### src/rtl/pipeline_controller.sv
// Hazard, redirect and freeze control for a 5-stage in-order pipeline.
// Ports: stage write/flush enables, PC redirect, stall and flush counters.
module pipeline_controller #(
   parameter int DATA_WIDTH = 64,
   parameter int CNT_WIDTH  = 32
) (
   input  logic                  clk,
   input  logic                  reset_n,
   input  logic                  mem_hazard,
   input  logic                  mispredict,
   input  logic [DATA_WIDTH-1:0] target_ex,
   input  logic                  icache_valid,
   input  logic                  dcache_busy,
   input  logic                  ecall_wb,
   input  logic                  ecall_done,
   output logic                  pc_write,
   output logic                  if_id_write,
   output logic                  id_ex_write,
   output logic                  ex_mem_write,
   output logic                  mem_wb_write,
   output logic                  if_id_flush,
   output logic                  id_ex_flush,
   output logic                  redirect_valid,
   output logic [DATA_WIDTH-1:0] redirect_pc,
   output logic [CNT_WIDTH-1:0]  stall_cycles,
   output logic [CNT_WIDTH-1:0]  flush_count
);

   typedef enum logic [1:0] {
      RUN        = 2'd0,
      MEM_WAIT   = 2'd1,
      ECALL_WAIT = 2'd2
   } state_t;

   state_t                state;
   state_t                state_nxt;
   logic                  pend_valid;
   logic [DATA_WIDTH-1:0] pend_pc;
   logic                  frozen;
   logic                  redir;
   logic [DATA_WIDTH-1:0] redir_tgt;

   assign frozen = (state == MEM_WAIT) || (state == ECALL_WAIT) ||
                   dcache_busy || ((state == RUN) && ecall_wb);
   assign redir     = mispredict || pend_valid;
   assign redir_tgt = mispredict ? target_ex : pend_pc;

   always_ff @(posedge clk or negedge reset_n) begin
      if (!reset_n) begin
         state      <= RUN;
         pend_valid <= 1'b0;
         pend_pc    <= '0;
      end else begin
         state <= state_nxt;
         // a redirect that cannot issue now is held until the freeze ends
         if (frozen && mispredict) begin
            pend_valid <= 1'b1;
            pend_pc    <= target_ex;
         end else if (!frozen && redir) begin
            pend_valid <= 1'b0;
         end
      end
   end

   always_ff @(posedge clk or negedge reset_n) begin
      if (!reset_n) begin
         stall_cycles <= '0;
         flush_count  <= '0;
      end else begin
         if (!pc_write && (stall_cycles != '1))
            stall_cycles <= stall_cycles + 1'b1;
         if (redirect_valid && (flush_count != '1))
            flush_count <= flush_count + 1'b1;
      end
   end

   always_comb begin
      state_nxt      = state;
      pc_write       = 1'b0;
      if_id_write    = 1'b0;
      id_ex_write    = 1'b0;
      ex_mem_write   = 1'b0;
      mem_wb_write   = 1'b0;
      if_id_flush    = 1'b0;
      id_ex_flush    = 1'b0;
      redirect_valid = 1'b0;
      redirect_pc    = '0;

      unique case (state)
         RUN: begin
            // an ecall behind a busy dcache waits until the access drains
            if (dcache_busy && !ecall_wb)
               state_nxt = MEM_WAIT;
            else if (ecall_wb && !dcache_busy)
               state_nxt = ECALL_WAIT;
         end
         MEM_WAIT: begin
            if (!dcache_busy)
               state_nxt = RUN;
         end
         ECALL_WAIT: begin
            if (ecall_done)
               state_nxt = RUN;
         end
         default: state_nxt = RUN;
      endcase

      if (reset_n && !frozen) begin
         ex_mem_write = 1'b1;
         mem_wb_write = 1'b1;
         id_ex_write  = 1'b1;
         if (redir) begin
            pc_write       = 1'b1;
            if_id_write    = 1'b1;
            if_id_flush    = 1'b1;
            id_ex_flush    = 1'b1;
            redirect_valid = 1'b1;
            redirect_pc    = redir_tgt;
         end else if (mem_hazard) begin
            id_ex_flush = 1'b1;
         end else if (!icache_valid) begin
            if_id_write = 1'b1;
            if_id_flush = 1'b1;
         end else begin
            pc_write    = 1'b1;
            if_id_write = 1'b1;
         end
      end
   end

endmodule

### config.mk
export PLATFORM = asap7
export DESIGN_NAME = pipeline_controller
export DESIGN_NICKNAME = d
export VERILOG_FILES = /design/src/rtl/pipeline_controller.sv
export SDC_FILE = /design/constraint.sdc
export NUM_CORES = 1
export LEC_CHECK = 0
export BUFFER_PORTS_ARGS = -buffer_cell BUFx2_ASAP7_75t_R
export CAP_MARGIN = 20
export CORE_MARGIN = 2
export CORE_UTILIZATION = 55
export CORNER = BC
export CTS_BUF_LIST = BUFx8_ASAP7_75t_R
export CTS_CLUSTER_DIAMETER = 40
export DETAILED_ROUTE_END_ITERATION = 16
export GPL_ROUTABILITY_DRIVEN = 0
export PLACE_DENSITY_LB_ADDON = 0.1
export RECOVER_POWER = 50
export SLEW_MARGIN = 20
export SYNTH_ARGS = -nofsm -noshare
export SYNTH_HDL_FRONTEND = slang
export SYNTH_SLANG_ARGS = --single-unit
### constraint.sdc
# times in ps, capacitances in fF
create_clock -name clk -period 295 [get_ports clk]
set_input_delay 59 -clock clk [delete_from_list [all_inputs] [get_ports clk]]
set_output_delay 59 -clock clk [all_outputs]
set_load 5 [all_outputs]
==> flow_summary.yaml, run 1 <==
yosys:
  syn_avg_cell_area_um2: 0.1469
  synth_cell_types: 29
  syn_inst: 709
  synth-seq-cells: 131
  synthAdderAreaFrac_pct: 0
  synth_compound_area_share_pct: 15.34
  synth-seq-area-share_pct: 47.67
  yosys_warnings: 1
  synth_comb_area_leader: "simple AND/OR/NAND/NOR gates"
  yosys.area_share.simple_pct: 23.76
  syn_area_um2: 104.2
  yosys.area_share.xor_xnor_pct: 7.222
detailed_routing:
  routed-via-count: 7882
  ant_nets: 0
  wl_m3_um: 1113
  wl_per_cell_um: 2.053
  wirelength_um: 2365
  wl_m2_um: 850
  wl_m4_um: 259
  dr.pass1.iters: 4
  drtIter0Drc: 250
  drc_errors: 0
  via_per_inst: 6.842
critical_path:
  cp.arrival_ps: 291
  crit_type: "input pin to output port"
  rrSetupSlack_ps: 35
  r2r_end: "flush_count[22]"
  worstReg2RegStart: "flush_count[1]"
  ff2ff_path_depth: 6
  cp-end-kind: "output port"
  crit_path_max_fanout: 129
  crit_required_ps: 236
  start_kind: "input pin"
timing:
  finalHoldViolCount: 0
  slew_headroom_pct: -30.53
  clock.fmax_mhz: 2854
  rsz0062_at_grt: "false"
  finalCritPeriodShare_pct: 118.8
  min_period_ps: 350.4
  setup_viol: 46
  timing.final.max_slew_violations: 132
  hold_ws_ps: 24.79
  layout_setup_ws_ps: -55.42
  skew_ps: 4.691
  tightest_slew_ps: 417.7
  final.setup.tns_ps: -1439
floorplanning:
  die_x_um: 17.76
  die_area_um2: 315.5
  ios: 208
  die_y_um: 17.76
  core_region_area_um2: 184.4
  initial_core_util_pct: 56.48
  fp-row-count: 50
min_path:
  min_to: "pend_pc[49]"
  whs_path_depth: 2
  min-delay-start: "target_ex[49]"
  hold_path_class: "input pin to flop"
cells_and_area:
  final_cell_area_um2: 131.4
  antennaDiodeCount: 0
  fill_cells: 1033
  area_growth_pct: 26.10
  nNetsFinal: 1111
  drive_gt1_share_pct: 38.12
power:
  fin_total_pwr_w: 0.002054
  ir_drop_mv: 5.502
  leakagePower_nw: 70.23
  p_per_area_nw_per_um2: 15640
run_status:
  violations: "capacitance limit, slew limit, setup timing"
  status: "complete, but fails checks"
placed_design:
  dp_hpwl_um: 1762
  placed_area_um2: 126.5
  place_ws_ps: 22.05
  portBuffers: 207
clocking:
  clock_latency_ps: 49
  cts_tree: "built"
  cts_buffer_depth: 2
  numCtsBuffers: 17
  clock_sinks: 131
  cts_root_buffer: "BUFx8"
  path_clk_slew_ps: 12
  ctsHtreeMaxLevel: 4
global_routing:
  grt_pass1_wl_um: 3719
  overflow: 0
  grt_pass1_vias: 7191
  grt_usage_pct: 8.958
  grt_max_degree: 132
run:
  maxCapViolCount: 1
cell type report:
cell class	instances	area (µm²)	area share, %
flip-flops and latches	131	49.66	37.80
clock inverters	14	0.8748	0.6659
tie cells	131	5.730	4.362
multi-input cells	464	48.26	36.74
well taps	100	2.916	2.220
clock buffers	18	3.149	2.397
repair buffers	221	17.47	13.30
inverters	73	3.310	2.519
worst max-delay path by stage:
stage | endpoint | slack [ps] | from
detailed placement | redirect_pc[40] | 22 | dcache_busy
floorplan | redirect_pc[25] | 45 | dcache_busy
global placement | redirect_pc[36] | 24 | dcache_busy
finish | redirect_pc[18] | -55 | mispredict
global route | redirect_pc[19] | 0.4 | state[0]
CTS | redirect_pc[40] | 0.3 | state[0]
cell usage after synthesis, drive strengths merged:
master,count,area share (%)
AND4,2,0.20
OAI21,9,1.0
OA211,65,7.3
XNOR2,46,7.2
TIEHI,1,0.042
DFFASRHQN,131,48
OR5,8,0.90
AO21,66,5.5
BUF,40,2.8
OR4,38,3.8
NAND2,69,5.9
OA21,8,0.78
AOI22,2,0.28
OR2,17,1.4
NOR2,73,6.1
AND3,2,0.17
INV,73,3.1
AND2,11,0.92
AOI21,4,0.45
OR3,38,3.4
NOR3,6,1.0
critical path: stages:
cell and delay, ps:
BUFx2 13, INVx3 8, BUFx24 22, NAND2x1 43, OA211x2 23, BUFx2 21
registers in the layout, indices dropped and copies added, names as in the netlist:
| register | count |
|---|---|
| pend_valid | 1 |
| state | 2 |
| flush_count | 32 |
| stall_cycles | 32 |
| pend_pc | 64 |
report_power, final:
| group | leakage, nW | internal [W] | switching, W | total, W |
|---|---|---|---|---|
| registers | 15.3 | 0.000710 | 0.000122 | 0.000832 |
| logic | 51.7 | 0.000306 | 0.000366 | 0.000672 |
| clock network | 3.26 | 0.000291 | 0.000260 | 0.000551 |
| total | 70.2 | 0.00131 | 0.000747 | 0.00205 |
metal layers:
metal  vias to the layer above  part of all wire [%]  track usage, %
M7                           -                     0               0
M6                           0                     0               0
M5                           0                   6.0           4.055
M4                         146                    11           3.757
M3                         556                    47           17.06
M2                        4271                    36           19.38
M1                        2909                     -               -
cell families (layout without fill, tap and decap cells):
| logic type | Yosys count | count (layout) |
|---|---|---|
| flip-flops | 131 | 131 |
| AND/OR/NAND/NOR | 264 | 264 |
| XOR/XNOR | 46 | 46 |
| AO/OA/AOI/OAI | 154 | 154 |
| buffers and inverters | 113 | 326 |
| other | 1 | 131 |
cells in the final DEF (no fill, tap or decap), types with 4 or more instances in the layout:
cell type,instances
NAND2x1,68
BUFx3,30
INVx3,4
INVx1,73
TIEHIx1,131
NOR2x1,73
INVx2,7
DFFASRHQNx1,131
XNOR2x1,10
XNOR2x2,36
OAI21x1,9
NOR3x1,5
BUFx8,18
OA211x2,65
BUFx2,184
BUFx6f,5
OA21x2,8
OR5x1,8
OR3x1,32
OR2x2,17
OR4x1,35
AND2x2,11
AO21x1,66
AOI21x1,4
metrics by stage:
step                util, %  std cells
floorplan                 -        839
global placement      68.58       1116
detailed placement    68.58       1116
CTS                   70.89       1150
global route          71.23       1152
finish                71.23       1152
what timing repair did:
action | CTS | global route
pin swaps | 0 | 4
setup endpoints to repair | 65 | 64
hold buffers | 0 | 0
setup buffers | 2 | 1
gates resized for setup | 3 | 34
gates cloned | 0 | 1
Power figures use the tool's default switching activity.
==> inputs of run 2 (changes only) <==
==> constraint.sdc (replaced) <==
# times in ps, capacitances in fF
create_clock -name clk -period 404 [get_ports clk]
set_input_delay 80.8 -clock clk [delete_from_list [all_inputs] [get_ports clk]]
set_output_delay 80.8 -clock clk [all_outputs]
set_load 5 [all_outputs]
==> run 2 against run 1 <==
  * The run ends with capacitance limit, slew limit unresolved
  * Global-route usage shrank 0.11 points
  * Critical path depth is the same
  * Sequential power shrank 27%
  * Design area shrank 0.87%
  * Largest cell class unchanged
==> flow_summary.yaml, run 2 (synthesis gave the netlist of run 1 again) <==
clocking:
  cts_buffer_depth: 2
  clock_sinks: 131
  post_cts_resized: 0
  cts_tree: "built"
  ctsHoldBuffers: 0
  path_clk_slew_ps: 13
  ctsHtreeMaxLevel: 4
  postCtsSetupBuffers: 0
  numCtsBuffers: 17
  cts_root_buffer: "BUFx8"
  clock_latency_ps: 50
cells_and_area:
  drive_gt1_share_pct: 37.80
  area_growth_pct: 25.01
  nNetsFinal: 1104
  layout_common_cells: "208 x BUFx2, 131 x DFFASRHQNx1, 131 x TIEHIx1"
  top_register: "pend_pc"
  fill_cells: 1083
  final_common_cell: "BUFx2"
  antennaDiodeCount: 0
  largestRegisters: "pend_pc: 64 flops, flush_count: 32 flops, stall_cycles: 32 flops"
  postLayoutCoreUtil_pct: 70.61
  largest_register_ffs: 64
floorplanning:
  die_x_um: 17.76
  ios: 208
  initial_core_util_pct: 56.48
  die_y_um: 17.76
  core_region_area_um2: 184.4
  fp-row-count: 50
  die_area_um2: 315.5
timing:
  hold_ws_ps: 39.22
  final.setup.tns_ps: 0
  rsz0062_at_grt: "false"
  setup_viol: 0
  tightest_slew_ps: 485.5
  slew_headroom_pct: -51.70
  finalCritPeriodShare_pct: 88.70
  skew_ps: 4.496
  finalHoldViolCount: 0
  clock.fmax_mhz: 2791
  min_period_ps: 358.3
  timing.final.max_slew_violations: 132
global_routing:
  grt_pass1_vias: 6995
  grt_pass1_wl_um: 3674
  overflow: 0
  grt_max_degree: 132
  grt_usage_pct: 8.845
detailed_routing:
  wl_m4_um: 284
  drc_errors: 0
  ant_nets: 0
  via_per_inst: 6.806
  drtIter0Drc: 256
  dr.pass1.iters: 4
  wl_m2_um: 835
  wirelength_um: 2339
  routed-via-count: 7793
  wl_per_cell_um: 2.043
  wl_m3_um: 1083
run_status:
  violations: "capacitance limit, slew limit"
  status: "complete, but fails checks"
power:
  leakagePower_nw: 68.13
  p_per_area_nw_per_um2: 11640
  ir_drop_mv: 3.338
  fin_total_pwr_w: 0.001516
min_path:
  hold_path_class: "flop to flop"
  whs_path_depth: 1
critical_path:
  rrSetupSlack_ps: 108
  crit_path_max_fanout: 101
  crit_type: "input pin to output port"
  ff2ff_path_depth: 6
  cp.arrival_ps: 278
  start_kind: "input pin"
  cp-end-kind: "output port"
  crit_required_ps: 323
placed_design:
  dp_hpwl_um: 1767
  portBuffers: 207
run:
  maxCapViolCount: 1
==> run 2: cell count changes in the layout (fill, tap and decap cells not counted), moves of 2 or more <==
cell	delta
BUFx3	-28
BUFx2	+24
INVx2	-4
INVx1	-2
INVx5	+6
==> run 2: stage by stage <==
stage	instance area, µm²	worst slack (ps)	cells
finish	130.2	45.67	1145
global route	130.2	36.69	1145
CTS	130.4	61.26	1145
detailed placement	125.9	74.63	1113
global placement	125.9	79.22	1113
floorplan	109.9	110.0	839
==> run 2: final timing paths <==
check / start / endpoint
worst max-delay path: mispredict / redirect_pc[16]
worst min-delay path: stall_cycles[30] / stall_cycles[31]
worst max register to register: state[1] / pend_pc[13]
worst min register to register: stall_cycles[30] / stall_cycles[31]
max in group asynchronous: reset_n / stall_cycles[10]
min in group asynchronous: reset_n / pend_pc[62]
==> run 2: area by class of cell <==
type                            instances  area, µm²  share of cell area [%]
Sequential cell                       131      49.66                   38.13
Multi-Input combinational cell        464      48.22                   37.02
Timing Repair Buffer                  214      15.92                   12.23
Tie cell                              131      5.730                   4.400
Inverter                               73      3.295                   2.530
Clock buffer                           17      2.974                   2.284
Tap cell                              100      2.916                   2.239
Clock inverter                         15      1.516                   1.164
==> run 2: report_power, final <==
| group | switching, W | internal (W) | leakage, nW |
|---|---|---|---|
| clock network | 0.000213 | 0.000212 | 3.56 |
| logic | 0.000264 | 0.000218 | 49.3 |
| registers | 0.0000906 | 0.000518 | 15.3 |
==> run 2: worst max-delay path, cell delays in order <==
cell and delay [ps]:
BUFx2 13, INVx3 8, BUFx6f 20, NAND2x1 35, OA211x2 23, BUFx2 21
==> run 2: per-layer routing <==
metal  vias to the layer above  track usage [%]  share of wire (%)
M1                        2895                -                  -
M3                         567            16.48                 46
M2                        4183            19.41                 36
M7                           -                0                  0
M5                           0            3.678                5.8
M4                         148            4.198                 12
M6                           0                0                  0
==> inputs of run 3 (changes only) <==
--- a/config.mk
+++ b/config.mk
@@ -14,7 +14,8 @@
 export CTS_CLUSTER_DIAMETER = 40
 export DETAILED_ROUTE_END_ITERATION = 16
 export GPL_ROUTABILITY_DRIVEN = 0
-export PLACE_DENSITY_LB_ADDON = 0.1
+export MAX_ROUTING_LAYER = M5
+export PLACE_DENSITY = 0.84
 export RECOVER_POWER = 50
 export SLEW_MARGIN = 20
 export SYNTH_ARGS = -nofsm -noshare
==> run 3 against run 2 <==
  * The run still ends with capacitance limit, slew limit unresolved
  * Global-route usage increased by 2.7 points
  * Clock skew decreased by 0.71 ps
  * Via count increased by 0.78%
  * Sequential cell count unchanged
  * Clock-buffer cell count unchanged
  * Register-to-register slack improved by 9 ps
  * Critical path depth unchanged
  * Sequential share of layout area increased by 0.12 points
  * Routed wire length increased by 0.34%
  * Die area unchanged
  * Non-clock buffer count unchanged
  * Largest power group unchanged
==> flow_summary.yaml, run 3 (synthesis gave the netlist of run 1 again) <==
run_status:
  status: "complete, but fails checks"
  violations: "capacitance limit, slew limit"
detailed_routing:
  routed-via-count: 7854
  drc_errors: 0
  wirelength_um: 2347
  dr.pass1.iters: 4
  ant_nets: 0
  drtIter0Drc: 234
  wl_per_cell_um: 2.052
  via_per_inst: 6.865
cells_and_area:
  antennaDiodeCount: 0
  largestRegisters: "pend_pc: 64 flops, flush_count: 32 flops, stall_cycles: 32 flops"
  seq_area_um2: 49.66
  nNetsFinal: 1104
  top_register: "pend_pc"
  final_common_cell: "BUFx2"
  drive_gt1_share_pct: 37.64
  multi_input_area_um2: 48.22
  final_cell_area_um2: 129.8
  area_growth_pct: 24.62
  fill_cells: 1010
  layout_common_cells: "208 x BUFx2, 131 x DFFASRHQNx1, 131 x TIEHIx1"
  largest_register_ffs: 64
timing:
  setup_viol: 0
  rsz0062_at_grt: "false"
  skew_ps: 3.783
  clock.fmax_mhz: 2566
  finalHoldViolCount: 0
  min_period_ps: 389.7
  tightest_slew_ps: 525.3
  slew_headroom_pct: -64.15
  layout_setup_ws_ps: 14.31
  final.setup.tns_ps: 0
  timing.final.max_slew_violations: 132
  finalCritPeriodShare_pct: 96.46
power:
  p_int_w: 0.0009435
  p_sw_share_pct: 37.12
  pwr-share-comb_pct: 32.2
  ir_drop_mv: 3.585
  switchingPower_w: 0.0005569
  power.share.clock_pct: 27.2
  leakagePower_nw: 67.99
  p_per_area_nw_per_um2: 11560
  pwr-share-seq_pct: 40.7
clocking:
  post_cts_resized: 0
  numCtsBuffers: 17
  clock_sinks: 131
  path_clk_slew_ps: 13
  cts_buffer_depth: 2
  ctsHtreeMaxLevel: 4
  ctsHoldBuffers: 0
  cts_tree: "built"
  postCtsSetupBuffers: 0
  cts_root_buffer: "BUFx8"
  clock_latency_ps: 48
floorplanning:
  die_y_um: 17.76
  initial_core_util_pct: 56.48
  die_x_um: 17.76
  core_region_area_um2: 184.4
  fp-row-count: 50
  die_area_um2: 315.5
  ios: 208
critical_path:
  start_kind: "input pin"
  rrSetupSlack_ps: 117
  cp_slowest_cell: "NAND2x1"
  crit_required_ps: 323
  crit_top_cell: "BUFx2"
  crit_type: "input pin to output port"
  cp.arrival_ps: 309
  cp_slowest_stage_delay_ps: 34
  cp-end-kind: "output port"
  cp_cell_sequence: "BUFx2 -> INVx3 -> BUFx6f -> NAND2x1 -> OA211x2 -> BUFx2"
  crit_path_max_fanout: 109
run:
  maxCapViolCount: 1
global_routing:
  globalRoutem4Util_pct: 4.149
  busiest_layer: "M2"
  grt_max_degree: 132
  grt_pass1_wl_um: 3659
  grt_pass1_vias: 7040
  overflow: 0
  m3_usage_pct: 16.17
  m2_usage_pct: 19.84
  grt_usage_pct: 11.53
placed_design:
  portBuffers: 207
  place_ws_ps: 49.01
  dp_hpwl_um: 1788
  placed_area_um2: 125.9
min_path:
  hold_path_class: "flop to flop"
[run 3: cell count changes in the layout (fill, tap and decap cells not counted), sizes merged]
cell and change:
CKINVDC -1
[run 3: layout make-up]
cell class / count / area share, %
sequential: 131 / 38.25
multi-input combinational: 464 / 37.14
timing repair buffer: 214 / 12.26
tie: 131 / 4.414
inverter: 73 / 2.538
clock buffer: 17 / 2.291
tap: 100 / 2.246
clock inverter: 14 / 0.8536
[run 3: final timing paths]
path | cells after the start | start | end
min in group asynchronous | 2 | reset_n | pend_pc[61]
hold / removal | 1 | stall_cycles[31] | stall_cycles[31]
setup / recovery | 6 | mispredict | redirect_pc[14]
setup reg to reg | 6 | state[1] | pend_pc[56]
max in group asynchronous | 2 | reset_n | flush_count[21]
hold reg to reg | 1 | stall_cycles[31] | stall_cycles[31]
[run 3: routing by layer]
layer | share of wire, % | vias up | wire [µm]
M4 | 13 | 123 | 306
M1 | - | 2892 | -
M2 | 35 | 4268 | 821
M6 | 0 | 0 | 0
M5 | 5.9 | 0 | 138
M7 | 0 | - | 0
M3 | 46 | 571 | 1081
[run 3: metrics by stage]
| step | hold WS [ps] | util [%] | cells | power (W) |
|---|---|---|---|---|
| 2_1_floorplan | 37.44 | - | 839 | 0.0009700 |
| 3_3_place_gp | 39.81 | 68.28 | 1113 | 0.001092 |
| 3_5_place_dp | 39.45 | 68.28 | 1113 | 0.001097 |
| 4_1_cts | 39.95 | 70.49 | 1144 | 0.001503 |
| 5_1_grt | 41.81 | 70.39 | 1144 | 0.001544 |
| 6_report | 40.31 | 70.39 | 1144 | 0.001500 |
[run 3: worst max-delay path: cells and delay by family]
family | cells | cell delay (ps)
buffers and inverters | 4 | 86
and+or+nand+nor | 1 | 34
AOI/OAI and AO/OA | 1 | 23
[run 3: power groups by stage]
stage | registers [W] | logic, W | clock network (W)
2_1_floorplan | 0.000602 | 0.000368 | 0
3_3_place_gp | 0.000613 | 0.000479 | 0
3_5_place_dp | 0.000615 | 0.000483 | 0
4_1_cts | 0.000607 | 0.000485 | 0.000411
5_1_grt | 0.000616 | 0.000502 | 0.000427
6_report | 0.000610 | 0.000483 | 0.000407
